This design was run with modified .lib files in place of the original ASAP7 PDK's. Gate delays, capacitances and power were changed (see the excerpt below), so these are not the results of the original ASAP7. The PDK's .lef, .gds and wire RC files are unchanged.

`config.mk`:
```
export PLATFORM = asap7
export DESIGN_NAME = led_pattern_gen
export DESIGN_NICKNAME = d
export VERILOG_FILES = /design/src/rtl/led_pattern_gen.sv
export SDC_FILE = /design/constraint.sdc
export NUM_CORES = 1
export LEC_CHECK = 0
export BUFFER_PORTS_ARGS = -buffer_cell BUFx4_ASAP7_75t_R
export CORE_MARGIN = 1
export CORE_UTILIZATION = 30
export CORNER = TC
export DETAILED_ROUTE_END_ITERATION = 8
export PLACE_DENSITY = 0.48
export SYNTH_ARGS = -nofsm -noshare
export SYNTH_HDL_FRONTEND = slang
export SYNTH_SLANG_ARGS = --single-unit
export TC_NLDM_LIB_FILES = /design/modified/asap7sc7p5t_AO_RVT_TT_nldm_211120.lib /design/modified/asap7sc7p5t_INVBUF_RVT_TT_nldm_220122.lib /design/modified/asap7sc7p5t_OA_RVT_TT_nldm_211120.lib /design/modified/asap7sc7p5t_SIMPLE_RVT_TT_nldm_211120.lib /design/modified/asap7sc7p5t_SEQ_RVT_TT_nldm_220123.lib
```
`constraint.sdc`:
```
# times in ps, capacitances in fF
create_clock -name clk -period 800 [get_ports clk]
set_clock_uncertainty 10 [all_clocks]
set_input_delay 80 -clock clk [delete_from_list [all_inputs] [get_ports clk]]
set_output_delay 80 -clock clk [all_outputs]
set_load 0.5 [all_outputs]
```
`src/rtl/led_pattern_gen.sv`:
```
// Multi-channel LED pattern generator: per-channel OFF/ON/BLINK/PWM driven from
// a shared blink prescaler and a shared PWM counter, with a global phase resync.
module led_pattern_gen #(
    parameter int unsigned NUM_CH      = 4,
    parameter int unsigned HALF_PERIOD = 5_000_000,
    parameter int unsigned CNT_W       = 24,
    parameter int unsigned PWM_W       = 8
) (
    input  logic                      clk,
    input  logic                      rst,
    input  logic [2*NUM_CH-1:0]       mode,
    input  logic [PWM_W*NUM_CH-1:0]   duty,
    input  logic                      sync_req,
    output logic [NUM_CH-1:0]         led,
    output logic                      tick
);

    typedef enum logic [1:0] {
        MODE_OFF   = 2'b00,
        MODE_ON    = 2'b01,
        MODE_BLINK = 2'b10,
        MODE_PWM   = 2'b11
    } mode_e;

    localparam logic [CNT_W-1:0] PRESC_TC = CNT_W'(HALF_PERIOD - 32'd1);
    localparam logic [PWM_W-1:0] PWM_TC   = PWM_W'((32'd1 << PWM_W) - 32'd2);

    logic [CNT_W-1:0]  presc_q, presc_d;
    logic              phase_q, phase_d;
    logic [PWM_W-1:0]  pwm_q,   pwm_d;
    logic              tick_q,  tick_d;
    logic [NUM_CH-1:0] led_q,   led_d;
    logic              presc_tc_c;

    // Shared timebase; a resync request overrides the terminal-count wrap.
    always_comb begin
        presc_tc_c = (presc_q == PRESC_TC);
        presc_d    = presc_tc_c ? '0 : presc_q + CNT_W'(1);
        phase_d    = phase_q ^ presc_tc_c;
        pwm_d      = (pwm_q == PWM_TC) ? '0 : pwm_q + PWM_W'(1);
        tick_d     = presc_tc_c;
        if (sync_req) begin
            presc_d = '0;
            phase_d = 1'b0;
            pwm_d   = '0;
            tick_d  = 1'b0;
        end
    end

    // Per-channel drive from the current (pre-update) counter state.
    always_comb begin
        led_d = '0;
        for (int i = 0; i < int'(NUM_CH); i++) begin
            case (mode_e'(mode[2*i +: 2]))
                MODE_OFF:   led_d[i] = 1'b0;
                MODE_ON:    led_d[i] = 1'b1;
                MODE_BLINK: led_d[i] = phase_q;
                MODE_PWM:   led_d[i] = (pwm_q < duty[PWM_W*i +: PWM_W]);
                default:    led_d[i] = 1'b0;
            endcase
        end
    end

    always_ff @(posedge clk) begin
        if (rst) begin
            presc_q <= '0;
            phase_q <= 1'b0;
            pwm_q   <= '0;
            tick_q  <= 1'b0;
            led_q   <= '0;
        end else begin
            presc_q <= presc_d;
            phase_q <= phase_d;
            pwm_q   <= pwm_d;
            tick_q  <= tick_d;
            led_q   <= led_d;
        end
    end

    assign led  = led_q;
    assign tick = tick_q;

endmodule

```
`asap7_excerpts/config.mk`:
```
# Some lines of asap7/config.mk
# A value set with ?= is a default, which the design's own settings replace.
export DONT_USE_CELLS          = *x1p*_ASAP7* *xp*_ASAP7*
export DONT_USE_CELLS          += SDF* ICG*
export PLACE_DENSITY ?= 0.60
export MIN_ROUTING_LAYER       ?= M2
export MIN_CLK_ROUTING_LAYER   ?= M4
export MAX_ROUTING_LAYER       ?= M7
```
`asap7_excerpts/tech.lef`:
```
# Some lines of asap7/lef/asap7_tech_1x_201209.lef
LAYER M1
  TYPE ROUTING ;
  DIRECTION VERTICAL ;
  PITCH 0.036 ;
  WIDTH 0.018 ;
END M1
LAYER M2
  TYPE ROUTING ;
  DIRECTION HORIZONTAL ;
  WIDTH 0.018 ;
  PITCH 0.045 0.036 ;
END M2
LAYER M3
  TYPE ROUTING ;
  DIRECTION VERTICAL ;
  PITCH 0.036 ;
  WIDTH 0.018 ;
END M3
LAYER M4
  TYPE ROUTING ;
  DIRECTION HORIZONTAL ;
  PITCH 0.048 ;
  WIDTH 0.024 ;
END M4
LAYER M5
  TYPE ROUTING ;
  DIRECTION VERTICAL ;
  PITCH 0.048 ;
  WIDTH 0.024 ;
END M5
LAYER M6
  TYPE ROUTING ;
  DIRECTION HORIZONTAL ;
  PITCH 0.064 ;
  WIDTH 0.032 ;
END M6
LAYER M7
  TYPE ROUTING ;
  DIRECTION VERTICAL ;
  PITCH 0.064 ;
  WIDTH 0.032 ;
  TYPE ROUTING ;
  DIRECTION VERTICAL ;
END M7
# Some lines of asap7/lef/asap7sc7p5t_28_R_1x_220121a.lef
SITE asap7sc7p5t
  CLASS CORE ;
  SIZE 0.054 BY 0.270 ;
END asap7sc7p5t
```
`asap7_excerpts/setRC.tcl`:
```
# Some lines of asap7/setRC.tcl
# Resistance in kohm and capacitance in fF, per um of wire. Final timing uses extracted values instead.
set_layer_rc -layer M2 -resistance 4.62311E-02 -capacitance 1.84542E-01
set_layer_rc -layer M3 -resistance 3.63251E-02 -capacitance 1.53955E-01
set_layer_rc -layer M4 -resistance 2.03083E-02 -capacitance 1.89434E-01
set_layer_rc -layer M5 -resistance 1.93005E-02 -capacitance 1.71593E-01
set_layer_rc -layer M6 -resistance 1.18619E-02 -capacitance 1.76146E-01
set_layer_rc -layer M7 -resistance 1.25311E-02 -capacitance 1.47030E-01
set_wire_rc -signal -resistance 3.23151E-02 -capacitance 1.73323E-01
set_wire_rc -clock -resistance 5.13971E-02 -capacitance 1.44549E-01
```
`asap7_excerpts/modified/cells.lib`:
```
/* modified .lib: these are not the original PDK's values */
/* An excerpt, not the whole library; the values are the modified ones that the flow read. It holds,
   for a selection of cell families, the type with the most instances after synthesis of run 1. It
   also covers part of the worst setup path after synthesis of run 1. Delay tables are given for
   some arcs of that path, cut to the rows and columns near its slews and loads. Of an arc's
   conditions, only those that set its delay on the path are kept. The other tables are samples, cut
   to their first index points. Units and nominal conditions, the same in each file, are given once.
   Everything else is left out. */
/* /design/modified/asap7sc7p5t_AO_RVT_TT_nldm_211120.lib (modified) */
library (asap7sc7p5t_AO_RVT_TT_nldm_211120) {
  delay_model : table_lookup;
  capacitive_load_unit (1,ff);
  leakage_power_unit : "1pW";
  time_unit : "1ps";
  voltage_unit : "1V";
  input_threshold_pct_fall : 50;
  input_threshold_pct_rise : 50;
  nom_voltage : 0.7;
  output_threshold_pct_fall : 50;
  output_threshold_pct_rise : 50;
  slew_lower_threshold_pct_fall : 10;
  slew_lower_threshold_pct_rise : 10;
  slew_upper_threshold_pct_fall : 90;
  slew_upper_threshold_pct_rise : 90;
  lu_table_template (delay_template_7x7_x1) {
    variable_1 : input_net_transition;
    variable_2 : total_output_net_capacitance;
  }
  cell (AO21x1_ASAP7_75t_R) {
    area : 0.08748;
    leakage_power () {
      value : 259.653;
    }
    pin (Y) {
      direction : output;
      function : "(A1 * A2) + (B)";
      max_capacitance : 46.08;
      timing () {
        related_pin : "A1";
        timing_sense : positive_unate;
        timing_type : combinational;
        cell_rise (delay_template_7x7_x1) {
          index_1 ("5, 10, 20");
          index_2 ("0.72, 1.44, 2.88");
          values ( \
            "22.5502, 26.9762, 35.0188", \
            "24.0486, 28.4725, 36.5076", \
            "26.8009, 31.2295, 39.281" \
          );
        }
      }
    }
    pin (A1) {
      direction : input;
      capacitance : 0.544905;
      rise_capacitance : 0.544905;
      fall_capacitance : 0.536529;
    }
    pin (A2) {
      direction : input;
      capacitance : 0.55862;
      rise_capacitance : 0.55862;
      fall_capacitance : 0.558218;
    }
    pin (B) {
      direction : input;
      capacitance : 0.559322;
      rise_capacitance : 0.55322;
      fall_capacitance : 0.559322;
    }
  }
}
/* /design/modified/asap7sc7p5t_INVBUF_RVT_TT_nldm_220122.lib (modified) */
library (asap7sc7p5t_INVBUF_RVT_TT_nldm_211120) {
  lu_table_template (delay_template_7x7_x1) {
    variable_1 : input_net_transition;
    variable_2 : total_output_net_capacitance;
  }
  cell (BUFx2_ASAP7_75t_R) {
    area : 0.0729;
    leakage_power () {
      value : 267.395;
    }
    pin (Y) {
      direction : output;
      function : "A";
      max_capacitance : 92.16;
      timing () {
        related_pin : "A";
        timing_sense : positive_unate;
        timing_type : combinational;
        cell_rise (delay_template_7x7_x1) {
          index_1 ("5, 10, 20");
          index_2 ("1.44, 2.88, 5.76");
          values ( \
            "19.3672, 23.159, 29.9919", \
            "21.4002, 25.1123, 32.0704", \
            "25.0947, 28.8319, 35.6347" \
          );
        }
      }
    }
    pin (A) {
      direction : input;
      capacitance : 0.609078;
      rise_capacitance : 0.609078;
      fall_capacitance : 0.609022;
    }
  }
  cell (INVx1_ASAP7_75t_R) {
    area : 0.04374;
    leakage_power () {
      value : 101.806;
    }
    pin (Y) {
      direction : output;
      function : "!A";
      max_capacitance : 46.08;
      timing () {
        related_pin : "A";
        timing_sense : negative_unate;
        timing_type : combinational;
        cell_rise (delay_template_7x7_x1) {
          index_1 ("5, 10, 20");
          index_2 ("0.72, 1.44");
          values ( \
            "6.00922, 8.56189", \
            "7.56844, 10.1058", \
            "10.0861, 13.2837" \
          );
        }
      }
    }
    pin (A) {
      direction : input;
      capacitance : 0.874098;
      rise_capacitance : 0.874098;
      fall_capacitance : 0.873702;
    }
  }
}
/* /design/modified/asap7sc7p5t_OA_RVT_TT_nldm_211120.lib (modified) */
library (asap7sc7p5t_OA_RVT_TT_nldm_211120) {
  lu_table_template (delay_template_7x7_x1) {
    variable_1 : input_net_transition;
    variable_2 : total_output_net_capacitance;
  }
  cell (OA211x2_ASAP7_75t_R) {
    area : 0.11664;
    leakage_power () {
      value : 199.642;
    }
    pin (Y) {
      direction : output;
      function : "(A1 * B * C) + (A2 * B * C)";
      max_capacitance : 92.16;
      timing () {
        related_pin : "B";
        timing_sense : positive_unate;
        timing_type : combinational;
        when : "(A1 * !A2 * C)";
        cell_rise (delay_template_7x7_x1) {
          index_1 ("20, 40, 80");
          index_2 ("1.44, 2.88, 5.76");
          values ( \
            "21.997, 24.9778, 29.957", \
            "25.3981, 28.324, 33.3316", \
            "30.187, 33.2612, 38.3406" \
          );
        }
      }
    }
    pin (A1) {
      direction : input;
      capacitance : 0.722376;
      rise_capacitance : 0.715022;
      fall_capacitance : 0.722376;
    }
    pin (A2) {
      direction : input;
      capacitance : 0.765024;
      rise_capacitance : 0.764643;
      fall_capacitance : 0.765024;
    }
    pin (B) {
      direction : input;
      capacitance : 0.582842;
      rise_capacitance : 0.582842;
      fall_capacitance : 0.573573;
    }
    pin (C) {
      direction : input;
      capacitance : 0.598592;
      rise_capacitance : 0.598592;
      fall_capacitance : 0.585867;
    }
  }
}
/* /design/modified/asap7sc7p5t_SIMPLE_RVT_TT_nldm_211120.lib (modified) */
library (asap7sc7p5t_SIMPLE_RVT_TT_nldm_211120) {
  lu_table_template (delay_template_7x7_x1) {
    variable_1 : input_net_transition;
    variable_2 : total_output_net_capacitance;
  }
  power_lut_template (power_template_7x7_x1) {
    variable_1 : input_transition_time;
    variable_2 : total_output_net_capacitance;
  }
  cell (AND3x1_ASAP7_75t_R) {
    area : 0.08748;
    leakage_power () {
      value : 254.923;
    }
    pin (Y) {
      direction : output;
      function : "(A * B * C)";
      max_capacitance : 46.08;
      timing () {
        related_pin : "A";
        timing_sense : positive_unate;
        timing_type : combinational;
        cell_rise (delay_template_7x7_x1) {
          index_1 ("5, 10, 20");
          index_2 ("0.72, 1.44");
          values ( \
            "15.3322, 17.9799", \
            "16.2393, 18.9201", \
            "18.2456, 20.8493" \
          );
        }
      }
      internal_power () {
        related_pin : "C";
        rise_power (power_template_7x7_x1) {
          index_1 ("5, 10, 20");
          index_2 ("0.72, 1.44, 2.88");
          values ( \
            "0.0999958, 0.104358, 0.109046", \
            "0.0967075, 0.10087, 0.105586", \
            "0.0918598, 0.095636, 0.0979788" \
          );
        }
      }
    }
    pin (A) {
      direction : input;
      capacitance : 0.760784;
      rise_capacitance : 0.759942;
      fall_capacitance : 0.760784;
    }
    pin (B) {
      direction : input;
      capacitance : 0.713389;
      rise_capacitance : 0.713389;
      fall_capacitance : 0.69802;
    }
    pin (C) {
      direction : input;
      capacitance : 0.712454;
      rise_capacitance : 0.712454;
      fall_capacitance : 0.695667;
    }
  }
  cell (MAJx2_ASAP7_75t_R) {
    area : 0.13122;
    leakage_power () {
      value : 357.887;
    }
    pin (Y) {
      direction : output;
      function : "(A * B) + (A * C) + (B * C)";
      max_capacitance : 92.16;
      timing () {
        related_pin : "A";
        timing_sense : positive_unate;
        timing_type : combinational;
        cell_rise (delay_template_7x7_x1) {
          index_1 ("5, 10");
          index_2 ("1.44, 2.88");
          values ( \
            "23.7691, 27.9868", \
            "25.3871, 29.5964" \
          );
        }
      }
    }
    pin (A) {
      direction : input;
      capacitance : 0.627499;
      rise_capacitance : 0.627117;
      fall_capacitance : 0.627499;
    }
    pin (B) {
      direction : input;
      capacitance : 1.1841;
      rise_capacitance : 1.17471;
      fall_capacitance : 1.1841;
    }
    pin (C) {
      direction : input;
      capacitance : 1.00696;
      rise_capacitance : 1.00696;
      fall_capacitance : 1.00609;
    }
  }
  cell (NAND2x1_ASAP7_75t_R) {
    area : 0.08748;
    leakage_power () {
      value : 163.312;
    }
    pin (Y) {
      direction : output;
      function : "(!A) + (!B)";
      max_capacitance : 46.08;
      timing () {
        related_pin : "B";
        timing_sense : negative_unate;
        timing_type : combinational;
        cell_rise (delay_template_7x7_x1) {
          index_1 ("20, 40, 80");
          index_2 ("0.72, 1.44");
          values ( \
            "15.7039, 19.8003", \
            "20.9756, 26.5645", \
            "28.5002, 36.2219" \
          );
        }
      }
      internal_power () {
        related_pin : "B";
        rise_power (power_template_7x7_x1) {
          index_1 ("5, 10, 20");
          index_2 ("0.72, 1.44");
          values ( \
            "0.209407, 0.217737", \
            "0.201168, 0.207695", \
            "0.193019, 0.197985" \
          );
        }
      }
    }
    pin (A) {
      direction : input;
      capacitance : 1.48527;
      rise_capacitance : 1.48527;
      fall_capacitance : 1.43096;
    }
    pin (B) {
      direction : input;
      capacitance : 1.4855;
      rise_capacitance : 1.48326;
      fall_capacitance : 1.4855;
    }
  }
  cell (NOR2x1_ASAP7_75t_R) {
    area : 0.08748;
    leakage_power () {
      value : 174.794;
    }
    pin (Y) {
      direction : output;
      function : "(!A * !B)";
      max_capacitance : 46.08;
      timing () {
        related_pin : "A";
        timing_sense : negative_unate;
        timing_type : combinational;
        cell_rise (delay_template_7x7_x1) {
          index_1 ("5, 10, 20");
          index_2 ("0.72, 1.44, 2.88");
          values ( \
            "9.02126, 11.7484, 17.1208", \
            "10.4828, 13.2314, 18.6318", \
            "12.8032, 15.8618, 21.2911" \
          );
        }
      }
    }
    pin (A) {
      direction : input;
      capacitance : 1.11151;
      rise_capacitance : 1.06975;
      fall_capacitance : 1.11151;
    }
    pin (B) {
      direction : input;
      capacitance : 1.12907;
      rise_capacitance : 1.12907;
      fall_capacitance : 1.12633;
    }
  }
  cell (OR3x1_ASAP7_75t_R) {
    area : 0.08748;
    leakage_power () {
      value : 133.362;
    }
    pin (Y) {
      direction : output;
      function : "(A) + (B) + (C)";
      max_capacitance : 46.08;
    }
    pin (A) {
      direction : input;
      capacitance : 0.869518;
      rise_capacitance : 0.869518;
      fall_capacitance : 0.866436;
    }
    pin (B) {
      direction : input;
      capacitance : 0.813001;
      rise_capacitance : 0.796362;
      fall_capacitance : 0.813001;
    }
    pin (C) {
      direction : input;
      capacitance : 0.813422;
      rise_capacitance : 0.79523;
      fall_capacitance : 0.813422;
    }
  }
  cell (OR4x2_ASAP7_75t_R) {
    area : 0.11664;
    pin (Y) {
      direction : output;
      function : "(A) + (B) + (C) + (D)";
      max_capacitance : 92.16;
      timing () {
        related_pin : "B";
        timing_sense : positive_unate;
        timing_type : combinational;
        cell_fall (delay_template_7x7_x1) {
          index_1 ("40, 80");
          index_2 ("2.88, 5.76, 11.52, 23.04");
          values ( \
            "74.6878, 84.6557, 100.74, 128.446", \
            "86.1938, 96.2113, 112.432, 140.2" \
          );
        }
      }
    }
    pin (A) {
      direction : input;
      capacitance : 0.87355;
      rise_capacitance : 0.87355;
      fall_capacitance : 0.872058;
    }
    pin (B) {
      direction : input;
      capacitance : 0.810818;
      rise_capacitance : 0.793591;
      fall_capacitance : 0.810818;
    }
    pin (C) {
      direction : input;
      capacitance : 0.806036;
      rise_capacitance : 0.789309;
      fall_capacitance : 0.806036;
    }
    pin (D) {
      direction : input;
      capacitance : 0.831635;
      rise_capacitance : 0.813549;
      fall_capacitance : 0.831635;
    }
  }
  cell (XOR2x2_ASAP7_75t_R) {
    area : 0.16038;
    leakage_power () {
      value : 327.834;
    }
    pin (Y) {
      direction : output;
      function : "(A * !B) + (!A * B)";
      max_capacitance : 92.16;
      timing () {
        related_pin : "A";
        timing_sense : positive_unate;
        timing_type : combinational;
        when : "!B";
        cell_rise (delay_template_7x7_x1) {
          index_1 ("5, 10, 20");
          index_2 ("1.44, 2.88, 5.76");
          values ( \
            "23.0693, 26.9818, 33.6871", \
            "24.2774, 28.1872, 34.8924", \
            "26.5175, 30.409, 37.0908" \
          );
        }
      }
    }
    pin (A) {
      direction : input;
      capacitance : 1.13263;
      rise_capacitance : 1.03215;
      fall_capacitance : 1.13263;
    }
    pin (B) {
      direction : input;
      capacitance : 1.1956;
      rise_capacitance : 1.1956;
      fall_capacitance : 1.18613;
    }
  }
}
/* /design/modified/asap7sc7p5t_SEQ_RVT_TT_nldm_220123.lib (modified) */
library (asap7sc7p5t_SEQ_RVT_TT_nldm_220123) {
  lu_table_template (delay_template_7x7) {
    variable_1 : input_net_transition;
    variable_2 : total_output_net_capacitance;
  }
  power_lut_template (passive_power_template_7x1) {
    variable_1 : input_transition_time;
  }
  cell (DFFHQNx1_ASAP7_75t_R) {
    area : 0.2916;
    leakage_power () {
      value : 303.253;
    }
    pin (QN) {
      direction : output;
      function : "IQN";
      max_capacitance : 46.08;
      timing () {
        related_pin : "CLK";
        timing_sense : non_unate;
        timing_type : rising_edge;
        cell_fall (delay_template_7x7) {
          index_1 ("5, 10");
          index_2 ("2.88, 5.76");
          values ( \
            "70.7339, 85.6454", \
            "72.8197, 87.7318" \
          );
        }
      }
    }
    pin (CLK) {
      direction : input;
      capacitance : 0.655136;
      rise_capacitance : 0.654764;
      fall_capacitance : 0.655136;
      internal_power () {
        when : "(!D * !QN)";
        fall_power (passive_power_template_7x1) {
          index_1 ("5, 10");
          values ( \
            "0.441854, 0.439212" \
          );
        }
      }
    }
    pin (D) {
      direction : input;
      capacitance : 0.771174;
      rise_capacitance : 0.771174;
      fall_capacitance : 0.766874;
    }
    ff (IQN,IQNN) {
      clocked_on : "CLK";
      next_state : "!D";
    }
  }
}
```
(results with the modified .lib)
Word level (Yosys, flattened, before mapping)
Index checks and enable logic that the tools add are counted.
{ "op_classes": {"addsub": 2, "mul": 0, "n_div": 0, "magnitude_cmp": 4, "eq_ne": 14, "shift": 0, "muxes": 4, "n_bitwise": 1, "n_reduce_logical": 7} }
{ "op_table": {"columns": ["operator", "n"], "rows": [
  ["$lt A8 B8 Y1", 4],
  ["$add A24 B1 Y24 const B", 1],
  ["$eq A24 B23 Y1 const B", 1],
  ["$eq A2 B2 Y1 const B", 8],
  ["$pmux W1 S4", 4],
  ["$add A8 B1 Y8 const B", 1],
  ["$eq A2 B1 Y1 const B", 4],
  ["$eq A8 B8 Y1 const B", 1],
  ["$logic_not A2 Y1", 4],
  ["$reduce_or A3 Y1", 2],
  ["$reduce_or A2 Y1", 1],
  ["$xor A1 B1 Y1", 1]
]} }
{ "totals": {"reg_bits": 38, "latchBits": 0, "ramBits": 0, "romBits": 0, "input_bits": 43, "out_inout_bits": 5, "wordCells": 37, "memories": 0} }

Depth between registers and ports, before layout
Gate-level depths: netlist of run 1.
{ "depth": {"ltp_word": 2, "ltp_mapped": 7, "depth_no_buf": 5} }

Least setup slack after synthesis of run 1
Ideal clock, no wire load.
{ "synth_path": {"kind": "register to register", "startpoint": "register presc_q[0]", "endpoint": "register presc_q[15]", "setup_time_ps": 20.7, "t_arrival_ps": 388.9, "required_ps": 769.3, "slack_ps": 380.4, "stages_incl_launch_ff": 6, "path_buffers": 0, "period_less_slack_ps": 419.6, "path_cell_list": "DFFHQNx1 -> OR5x2 -> OR4x2 -> OR4x2 -> NAND2x1 -> OA211x2"} }
{ "synth_between": {"elab_chain_len": 2, "word_cells_on_any_way": 3, "classes_between": "add/sub (1); eq/ne (1); reduce/logical (1)"} }
{ "synth_rtl": {"columns": ["element", "line", "rtl"], "rows": [
  ["start: declaration", "28", "logic [CNT_W-1:0] presc_q, presc_d;"],
  ["start signal: assignment", "72", "presc_q <= presc_d;"],
  ["branches (longest 2 deep; another with $add A24 B1 Y24)", null, null]
]} }
Parallel ways; which one is timed is not known.
A chain may end at the register's enable or synchronous reset.

Worst setup path in the final report of run 1
{ "layout_path": {"startpoint": "register presc_q[0]", "endpoint": "register presc_q[20]"} }
Same word-level chain as after synthesis.

Use of the excerpt's cells after synthesis of run 1
{ "synth_cells_by_type": {"columns": ["cell", "n", "area_um2"], "rows": [
  ["DFFHQNx1", 38, 11.081],
  ["AND3x1", 23, 2.012],
  ["NAND2x1", 22, 1.925],
  ["OR3x1", 17, 1.487],
  ["INVx1", 14, 0.612],
  ["BUFx2", 10, 0.729],
  ["OA211x2", 9, 1.050],
  ["XOR2x2", 7, 1.123],
  ["AO21x1", 7, 0.612],
  ["MAJx2", 4, 0.525],
  ["OR4x2", 3, 0.350],
  ["NOR2x1", 2, 0.175],
  ["other types (16)", 69, 8.150],
  ["all cells", 225, 29.831]
]} }

Cell delays on the worst setup path before layout of run 1
Ideal clock, no wire load.
{ "synth_launch": {"kind": "register to register", "launch_clock_arrival_ps": 0.0} }
{ "synth_arcs": {"columns": ["cell", "pins", "edge_in_out", "input_slew_ps", "load_fF", "arc_delay_ps"], "rows": [
  ["DFFHQNx1", "CLK->QN", "rise->fall", 0.0, 5.14, 80.4],
  ["OR5x2", "A->Y", "fall->fall", 59.1, 6.22, 99.8],
  ["OR4x2", "B->Y", "fall->fall", 50.7, 6.21, 89.0],
  ["OR4x2", "D->Y", "fall->fall", 46.0, 3.59, 79.2],
  ["NAND2x1", "B->Y", "fall->rise", 34.3, 0.58, 18.5],
  ["OA211x2", "B->Y", "rise->rise", 28.3, 0.77, 22.0]
]} }
{ "synth_path_end": {"t_arrival_ps": 388.9, "required_ps": 769.3, "slack_ps": 380.4} }

(results with the modified .lib)
==> results of run 1 <==
-- worst max-delay path, delay by kind of cell (launching register included) --
kind | cells | cell delay, ps
flip-flops | 1 | 100
AND/OR/NAND/NOR | 4 | 280
XOR/XNOR | 1 | 44
-- final timing paths --
check        startpoint           to  slack, ps  cells after the start
max          presc_q[0]  presc_q[20]        350                      5
min            sync_req         tick         26                      3
max reg2reg  presc_q[0]  presc_q[20]        350                      5
min reg2reg  presc_q[2]   presc_q[2]         63                      2
-- registers in the layout (all words and copies together), names as in the netlist --
signal,flops
pwm_q,8
phase_q,1
led,4
presc_q,24
tick,1
-- stage by stage --
| step | instances | worst slack (ps) | utilization [%] |
|---|---|---|---|
| after global routing | 341 | 341 | 38.3 |
| after global placement | 333 | 367 | 37.2 |
| final | 341 | 350 | 38.3 |
| after floorplan | 225 | 380 | - |
| after detailed placement | 333 | 363 | 37.2 |
| after CTS | 341 | 351 | 38.3 |
-- cells in the mapped netlist (2+ instances only) --
| cell | n | area share (%) |
|---|---|---|
| MAJx2 | 4 | 1.8 |
| DFFHQNx1 | 38 | 37 |
| AO22x1 | 5 | 2.2 |
| OA222x2 | 3 | 1.8 |
| OR4x1 | 8 | 2.7 |
| AND2x2 | 15 | 4.4 |
| NAND2x1 | 22 | 6.5 |
| INVx1 | 14 | 2.1 |
| XNOR2x2 | 3 | 1.6 |
| OA211x2 | 9 | 3.5 |
| OA22x2 | 8 | 3.9 |
| BUFx2 | 10 | 2.4 |
| AND3x1 | 23 | 6.7 |
| OR4x2 | 3 | 1.2 |
| XOR2x2 | 7 | 3.8 |
| NOR2x1 | 2 | 0.59 |
| AO21x1 | 7 | 2.1 |
| OR3x1 | 17 | 5.0 |
| OR2x2 | 7 | 2.1 |
| OR5x1 | 2 | 0.78 |
| AO222x2 | 4 | 2.3 |
| OAI21x1 | 8 | 3.1 |
-- report_power, final --
part	internal, uW	switching [uW]
logic	8.44	4.80
registers	43.3	0.971
clock network	26.5	25.2
total	78.2	30.9
-- metal layers --
metal,wire (um),part of all wire [%],vias to the layer above,global-route usage [%]
M7,0,0,-,0
M6,0,0,0,0
M5,53,9.2,0,3.19
M4,33,5.7,48,1.47
M3,231,40,101,7.64
M2,261,45,1137,12.2
M1,-,-,903,-
-- cell type report --
type | count | area, sq um | share of cell area (%)
timing repair buffer | 47 | 4.80 | 13.0
tap | 72 | 2.10 | 5.67
multi-input combinational | 162 | 17.3 | 46.7
sequential | 38 | 11.1 | 29.9
clock buffer | 8 | 1.15 | 3.11
inverter | 14 | 0.612 | 1.65
-- kinds of logic (layout without fill, tap and decap cells) --
family | count (synthesis) | after routing | share of synthesized area [%]
and+or+nand+nor | 102 | 102 | 31.1
AOI/OAI and AO/OA | 46 | 46 | 19.7
adders and majority gates | 4 | 4 | 1.76
xor gates and xnor gates | 10 | 10 | 5.38
DFF | 38 | 38 | 37.1
buffers and inverters | 25 | 69 | 4.89
-- layout by cell type (no fill, tap or decap) --
cell      synthesis  routed
AND2x2           15      15
AND3x1           23      23
AND3x2            1       1
AO21x1            7       7
AO221x1           1       1
AO222x2           4       4
AO22x1            5       5
BUFx16f           0       2
BUFx2            10       5
BUFx4             0      47
BUFx6f            0       1
DFFHQNx1         38      38
INVx1            14      14
MAJx2             4       4
NAND2x1          22      22
NOR2x1            2       2
OA211x2           9       9
OA21x2            1       1
OA222x2           3       3
OA22x2            8       8
OAI21x1           8       8
OR2x2             7       7
OR2x4             1       1
OR3x1            17      17
OR4x1             8       8
OR4x2             3       3
OR5x1             2       2
OR5x2             1       1
XNOR2x2           3       3
XOR2x2            7       7
==> run_results.csv, run 1 <==
group,metric,value,unit
outcome,status,"completed",
setup_path,slowest_stage,"OR5x2",
power,powerDensity,2950,nW/um^2
clocking,post_cts_resized,0,
timing,setup_viol,0,
clocking,postCtsHoldBufs,0,
timing,tightest_slew,132,ps
timing,max_slew_margin,58.7,%
setup_path,required,845,ps
die,row_count,36,
timing,post-route-min-period,450,ps
die,initial_utilization,30.9,%
timing,final.setup.tns,0,ps
logic_synthesis,synth-seq-cells,38,
timing,whs,26.0,ps
logic_synthesis,async_flop_share,0,%
job,drv_cap,0,
final_layout,diodes,0,
clocking,cts_tree,"done",
placement,io_buffers,47,
global_route,grt_pass1_wl,946,um
setup_path,cp-start-kind,"register",
drt,routed_wl,579,um
timing,rsz0062_at_grt,"false",
clocking,cts_buffers,5,
die,io_pins,48,
drt,drt_pass1_iterations,3,
die,die_y,12.0,um
final_layout,drive_above_1_share,45.4,%
power,p_leak,0.0560,uW
logic_synthesis,synth_warnings,1,
logic_synthesis,synth.distinct_cells,28,
global_route,grt_usage,4.92,%
drt,routedWlPerCell,1.70,um
setup_path,crit_type,"register to register",
placement,gp_congestion,0.542,
logic_synthesis,netlist_area,29.8,sq um
clocking,path_clk_slew,53,ps
drt,vias_per_cell,6.42,
timing,hold_viol,0,
final_layout,area_growth,24.1,%
final_layout,fill_cells,462,
setup_path,cp_data_arrival_time,495,ps
setup_path,critPathCaptureType,"register",
setup_path,cp_max_fo,7,
clocking,cts_post_setup_buffers_inserted,0,
drt,drt_iter0_markers,64,
logic_synthesis,syn-instance-count,225,
logic_synthesis,avgSynthCellArea,0.133,sq um
drt,drc,0,
global_route,grt-ovfl-total,0,
clocking,h-tree-depth,2,
placement,hpwl,444,um
final_layout,final_area,37.0,sq um
placement,placed_cell_area,35.9,sq um
setup_path,critPathMaxStageDelay,103,ps
timing,finalCritPeriodShare,56.3,%
global_route,grt_pass1_vias,2124,
drt,vias,2189,
clocking,cts_sinks,38,
setup_path,crit_chain,"OR5x2 -> OR4x2 -> OR3x1 -> XOR2x2 -> AND2x2",
die,die_x,12.0,um
power,p_total,109,uW
final_layout,fin_nets,311,
clocking,clk_latency,69,ps
die,die-area,143,sq um
power,ir_drop,1.12,mV
min_path,holdCritPathClass,"primary input to register",
timing,fmax,2.22,GHz
logic_synthesis,ys_seq_area_share,37.1,%
global_route,grt_max_degree,20,
logic_synthesis,syn-num-nets,268,
clocking,clock_path_buffers,2,
timing,drv_slew,0,
die,core_area,96.6,sq um
clocking,root_buffer,"BUFx2",
drt,antenna_left,0,
logic_synthesis,yosys_most_used_dff,"DFFHQNx1",
(Power assumes the default switching activity.)
==> run 2: changes to the inputs <==
--- a/config.mk
+++ b/config.mk
@@ -10,7 +10,7 @@
 export CORE_UTILIZATION = 30
 export CORNER = TC
 export DETAILED_ROUTE_END_ITERATION = 8
-export PLACE_DENSITY = 0.48
+export PLACE_DENSITY = 0.5
 export SYNTH_ARGS = -nofsm -noshare
 export SYNTH_HDL_FRONTEND = slang
 export SYNTH_SLANG_ARGS = --single-unit
==> constraint.sdc (replaced) <==
# times in ps, capacitances in fF
create_clock -name clk -period 360 [get_ports clk]
set_clock_uncertainty 10 [all_clocks]
set_input_delay 36 -clock clk [delete_from_list [all_inputs] [get_ports clk]]
set_output_delay 36 -clock clk [all_outputs]
set_load 0.5 [all_outputs]
(results with the modified .lib)
==> run_results.csv, run 2 (synthesized netlist as in run 1, its figures left out) <==
group,metric,value,unit
placement,place_ws,-43.6,ps
final_layout,top_register,"presc_q",
final_layout,diodes,0,
outcome,status,"complete, but fails checks",
drt,drt_iter0_markers,60,
clocking,cts_tree,"done",
power,cellInternalPower,157,uW
power,ir_drop,1.98,mV
timing,post-route-min-period,399,ps
drt,m4_length,28,um
timing,hold_viol,0,
global_route,grt-ovfl-total,0,
drt,drc,0,
timing,rsz0062_at_grt,"true",
power,switching_share,29.4,%
timing,drv_slew,0,
min_path,holdCritPathClass,"primary input to register",
timing,max_slew_margin,64.0,%
final_layout,post-route-util,42.6,%
clocking,clk_latency,67,ps
final_layout,area_growth,38.0,%
placement,place_inst,368,
timing,finalCritPeriodShare,111,%
setup_path,required,405,ps
final_layout,fin_nets,363,
timing,final.setup.tns,-273,ps
outcome,violations,"setup timing",
drt,routedWlPerCell,1.60,um
power,p_total,223,uW
power,seqPwrFrac,43.7,%
power,powerDensity,5410,nW/um^2
die,die_y,12.0,um
placement,gp_congestion,0.520,
setup_path,crit_type,"register to register",
job,drv_cap,0,
die,initial_utilization,30.9,%
global_route,grt_usage,5.45,%
global_route,grt_pass1_vias,2366,
drt,vias_per_cell,6.15,
die,io_pins,48,
drt,drt_pass1_iterations,4,
power,p_leak,0.0735,uW
clocking,cts_sinks,38,
final_layout,largest_reg_flops,24,
setup_path,cp_data_arrival_time,445,ps
drt,dr_wl_m3,268,um
drt,vias,2411,
final_layout,fill_cells,490,
die,core_area,96.6,sq um
final_layout,stdcell_count,392,
timing,setup_viol,13,
placement,hpwl,493,um
timing,tightest_slew,115,ps
die,die-area,143,sq um
timing,fmax,2.50,GHz
global_route,grt_pass1_wl,1.05,mm
clocking,path_clk_slew,50,ps
final_layout,final_common_cell,"BUFx4",
clocking,cts_buffers,5,
drt,antenna_left,0,
clocking,root_buffer,"BUFx2",
placement,io_buffers,47,
global_route,grt_max_degree,20,
clocking,clock_path_buffers,2,
setup_path,cp-start-kind,"register",
die,row_count,36,
clocking,h-tree-depth,2,
final_layout,layout_common_cells,"BUFx4, BUFx3, DFFHQNx1, AND3x1, NAND2x1",
drt,route.layer.m2.wl,276,um
final_layout,drive_above_1_share,54.4,%
power,p_switching,65.5,uW
timing,setup_slack,-39.4,ps
power,power_frac_clock,41.3,%
setup_path,cp_max_fo,6,
die,die_x,12.0,um
power,comb_power_share,15.0,%
setup_path,critPathCaptureType,"register",
drt,routed_wl,628,um
run 2: area by class of cell:
class | instances | area (sq um) | area share [%]
clock buffer | 7 | 0.831 | 2.02
inverter | 14 | 0.612 | 1.49
multi-input combinational | 162 | 17.3 | 42.0
sequential | 38 | 11.1 | 26.9
tap | 72 | 2.10 | 5.10
timing repair buffer | 99 | 9.23 | 22.4
run 2: final timing paths:
| kind | from | endpoint | slack, ps | depth (start not counted) |
|---|---|---|---|---|
| max | presc_q[4] | presc_q[15] | -39 | 5 |
| min reg2reg | presc_q[9] | presc_q[9] | 65 | 2 |
| min | sync_req | tick | 3 | 4 |
| max reg2reg | presc_q[4] | presc_q[15] | -39 | 5 |
run 2: routing by layer:
metal	global-route usage [%]	part of all wire, %	vias up
M5	3.39	8.8	0
M1	-	-	1005
M4	1.42	4.5	46
M2	12.9	44	1259
M6	0	0	0
M3	9.28	43	101
M7	0	0	-
run 2: per-stage QoR:
stage	instance area [sq um]	hold WS [ps]
2_1_floorplan	29.9	37.1
3_3_place_gp	38.9	66.4
3_5_place_dp	38.9	66.3
4_1_cts	40.9	0.176
5_1_grt	41.2	0.464
6_report	41.2	2.86
run 2: worst max-delay path, stage by stage, from the launching register on:
cell	delay [ps]
DFFHQNx1	78
OR5x2	94
OR4x2	85
OR4x2	80
NAND2x1	20
OA211x2	21
run 2: power groups by stage:
| stage | Sequential, uW | Combinational (uW) | Clock [uW] |
|---|---|---|---|
| after floorplan | 102 | 13.6 | 0 |
| after global placement | 102 | 31.7 | 0 |
| after detailed placement | 102 | 31.6 | 0 |
| after CTS | 97.2 | 33.1 | 94.1 |
| after global routing | 97.3 | 34.7 | 98.5 |
| final | 97.1 | 33.4 | 92.0 |
run 2: what timing repair did:
item                                    CTS  global route
gates resized for setup                   3             1
pin swaps                                10             6
hold buffers                              8             2
gates cloned                              0             0
endpoints found under the setup margin   22            23
setup buffers                             6             4
endpoints found under the hold margin    11             2
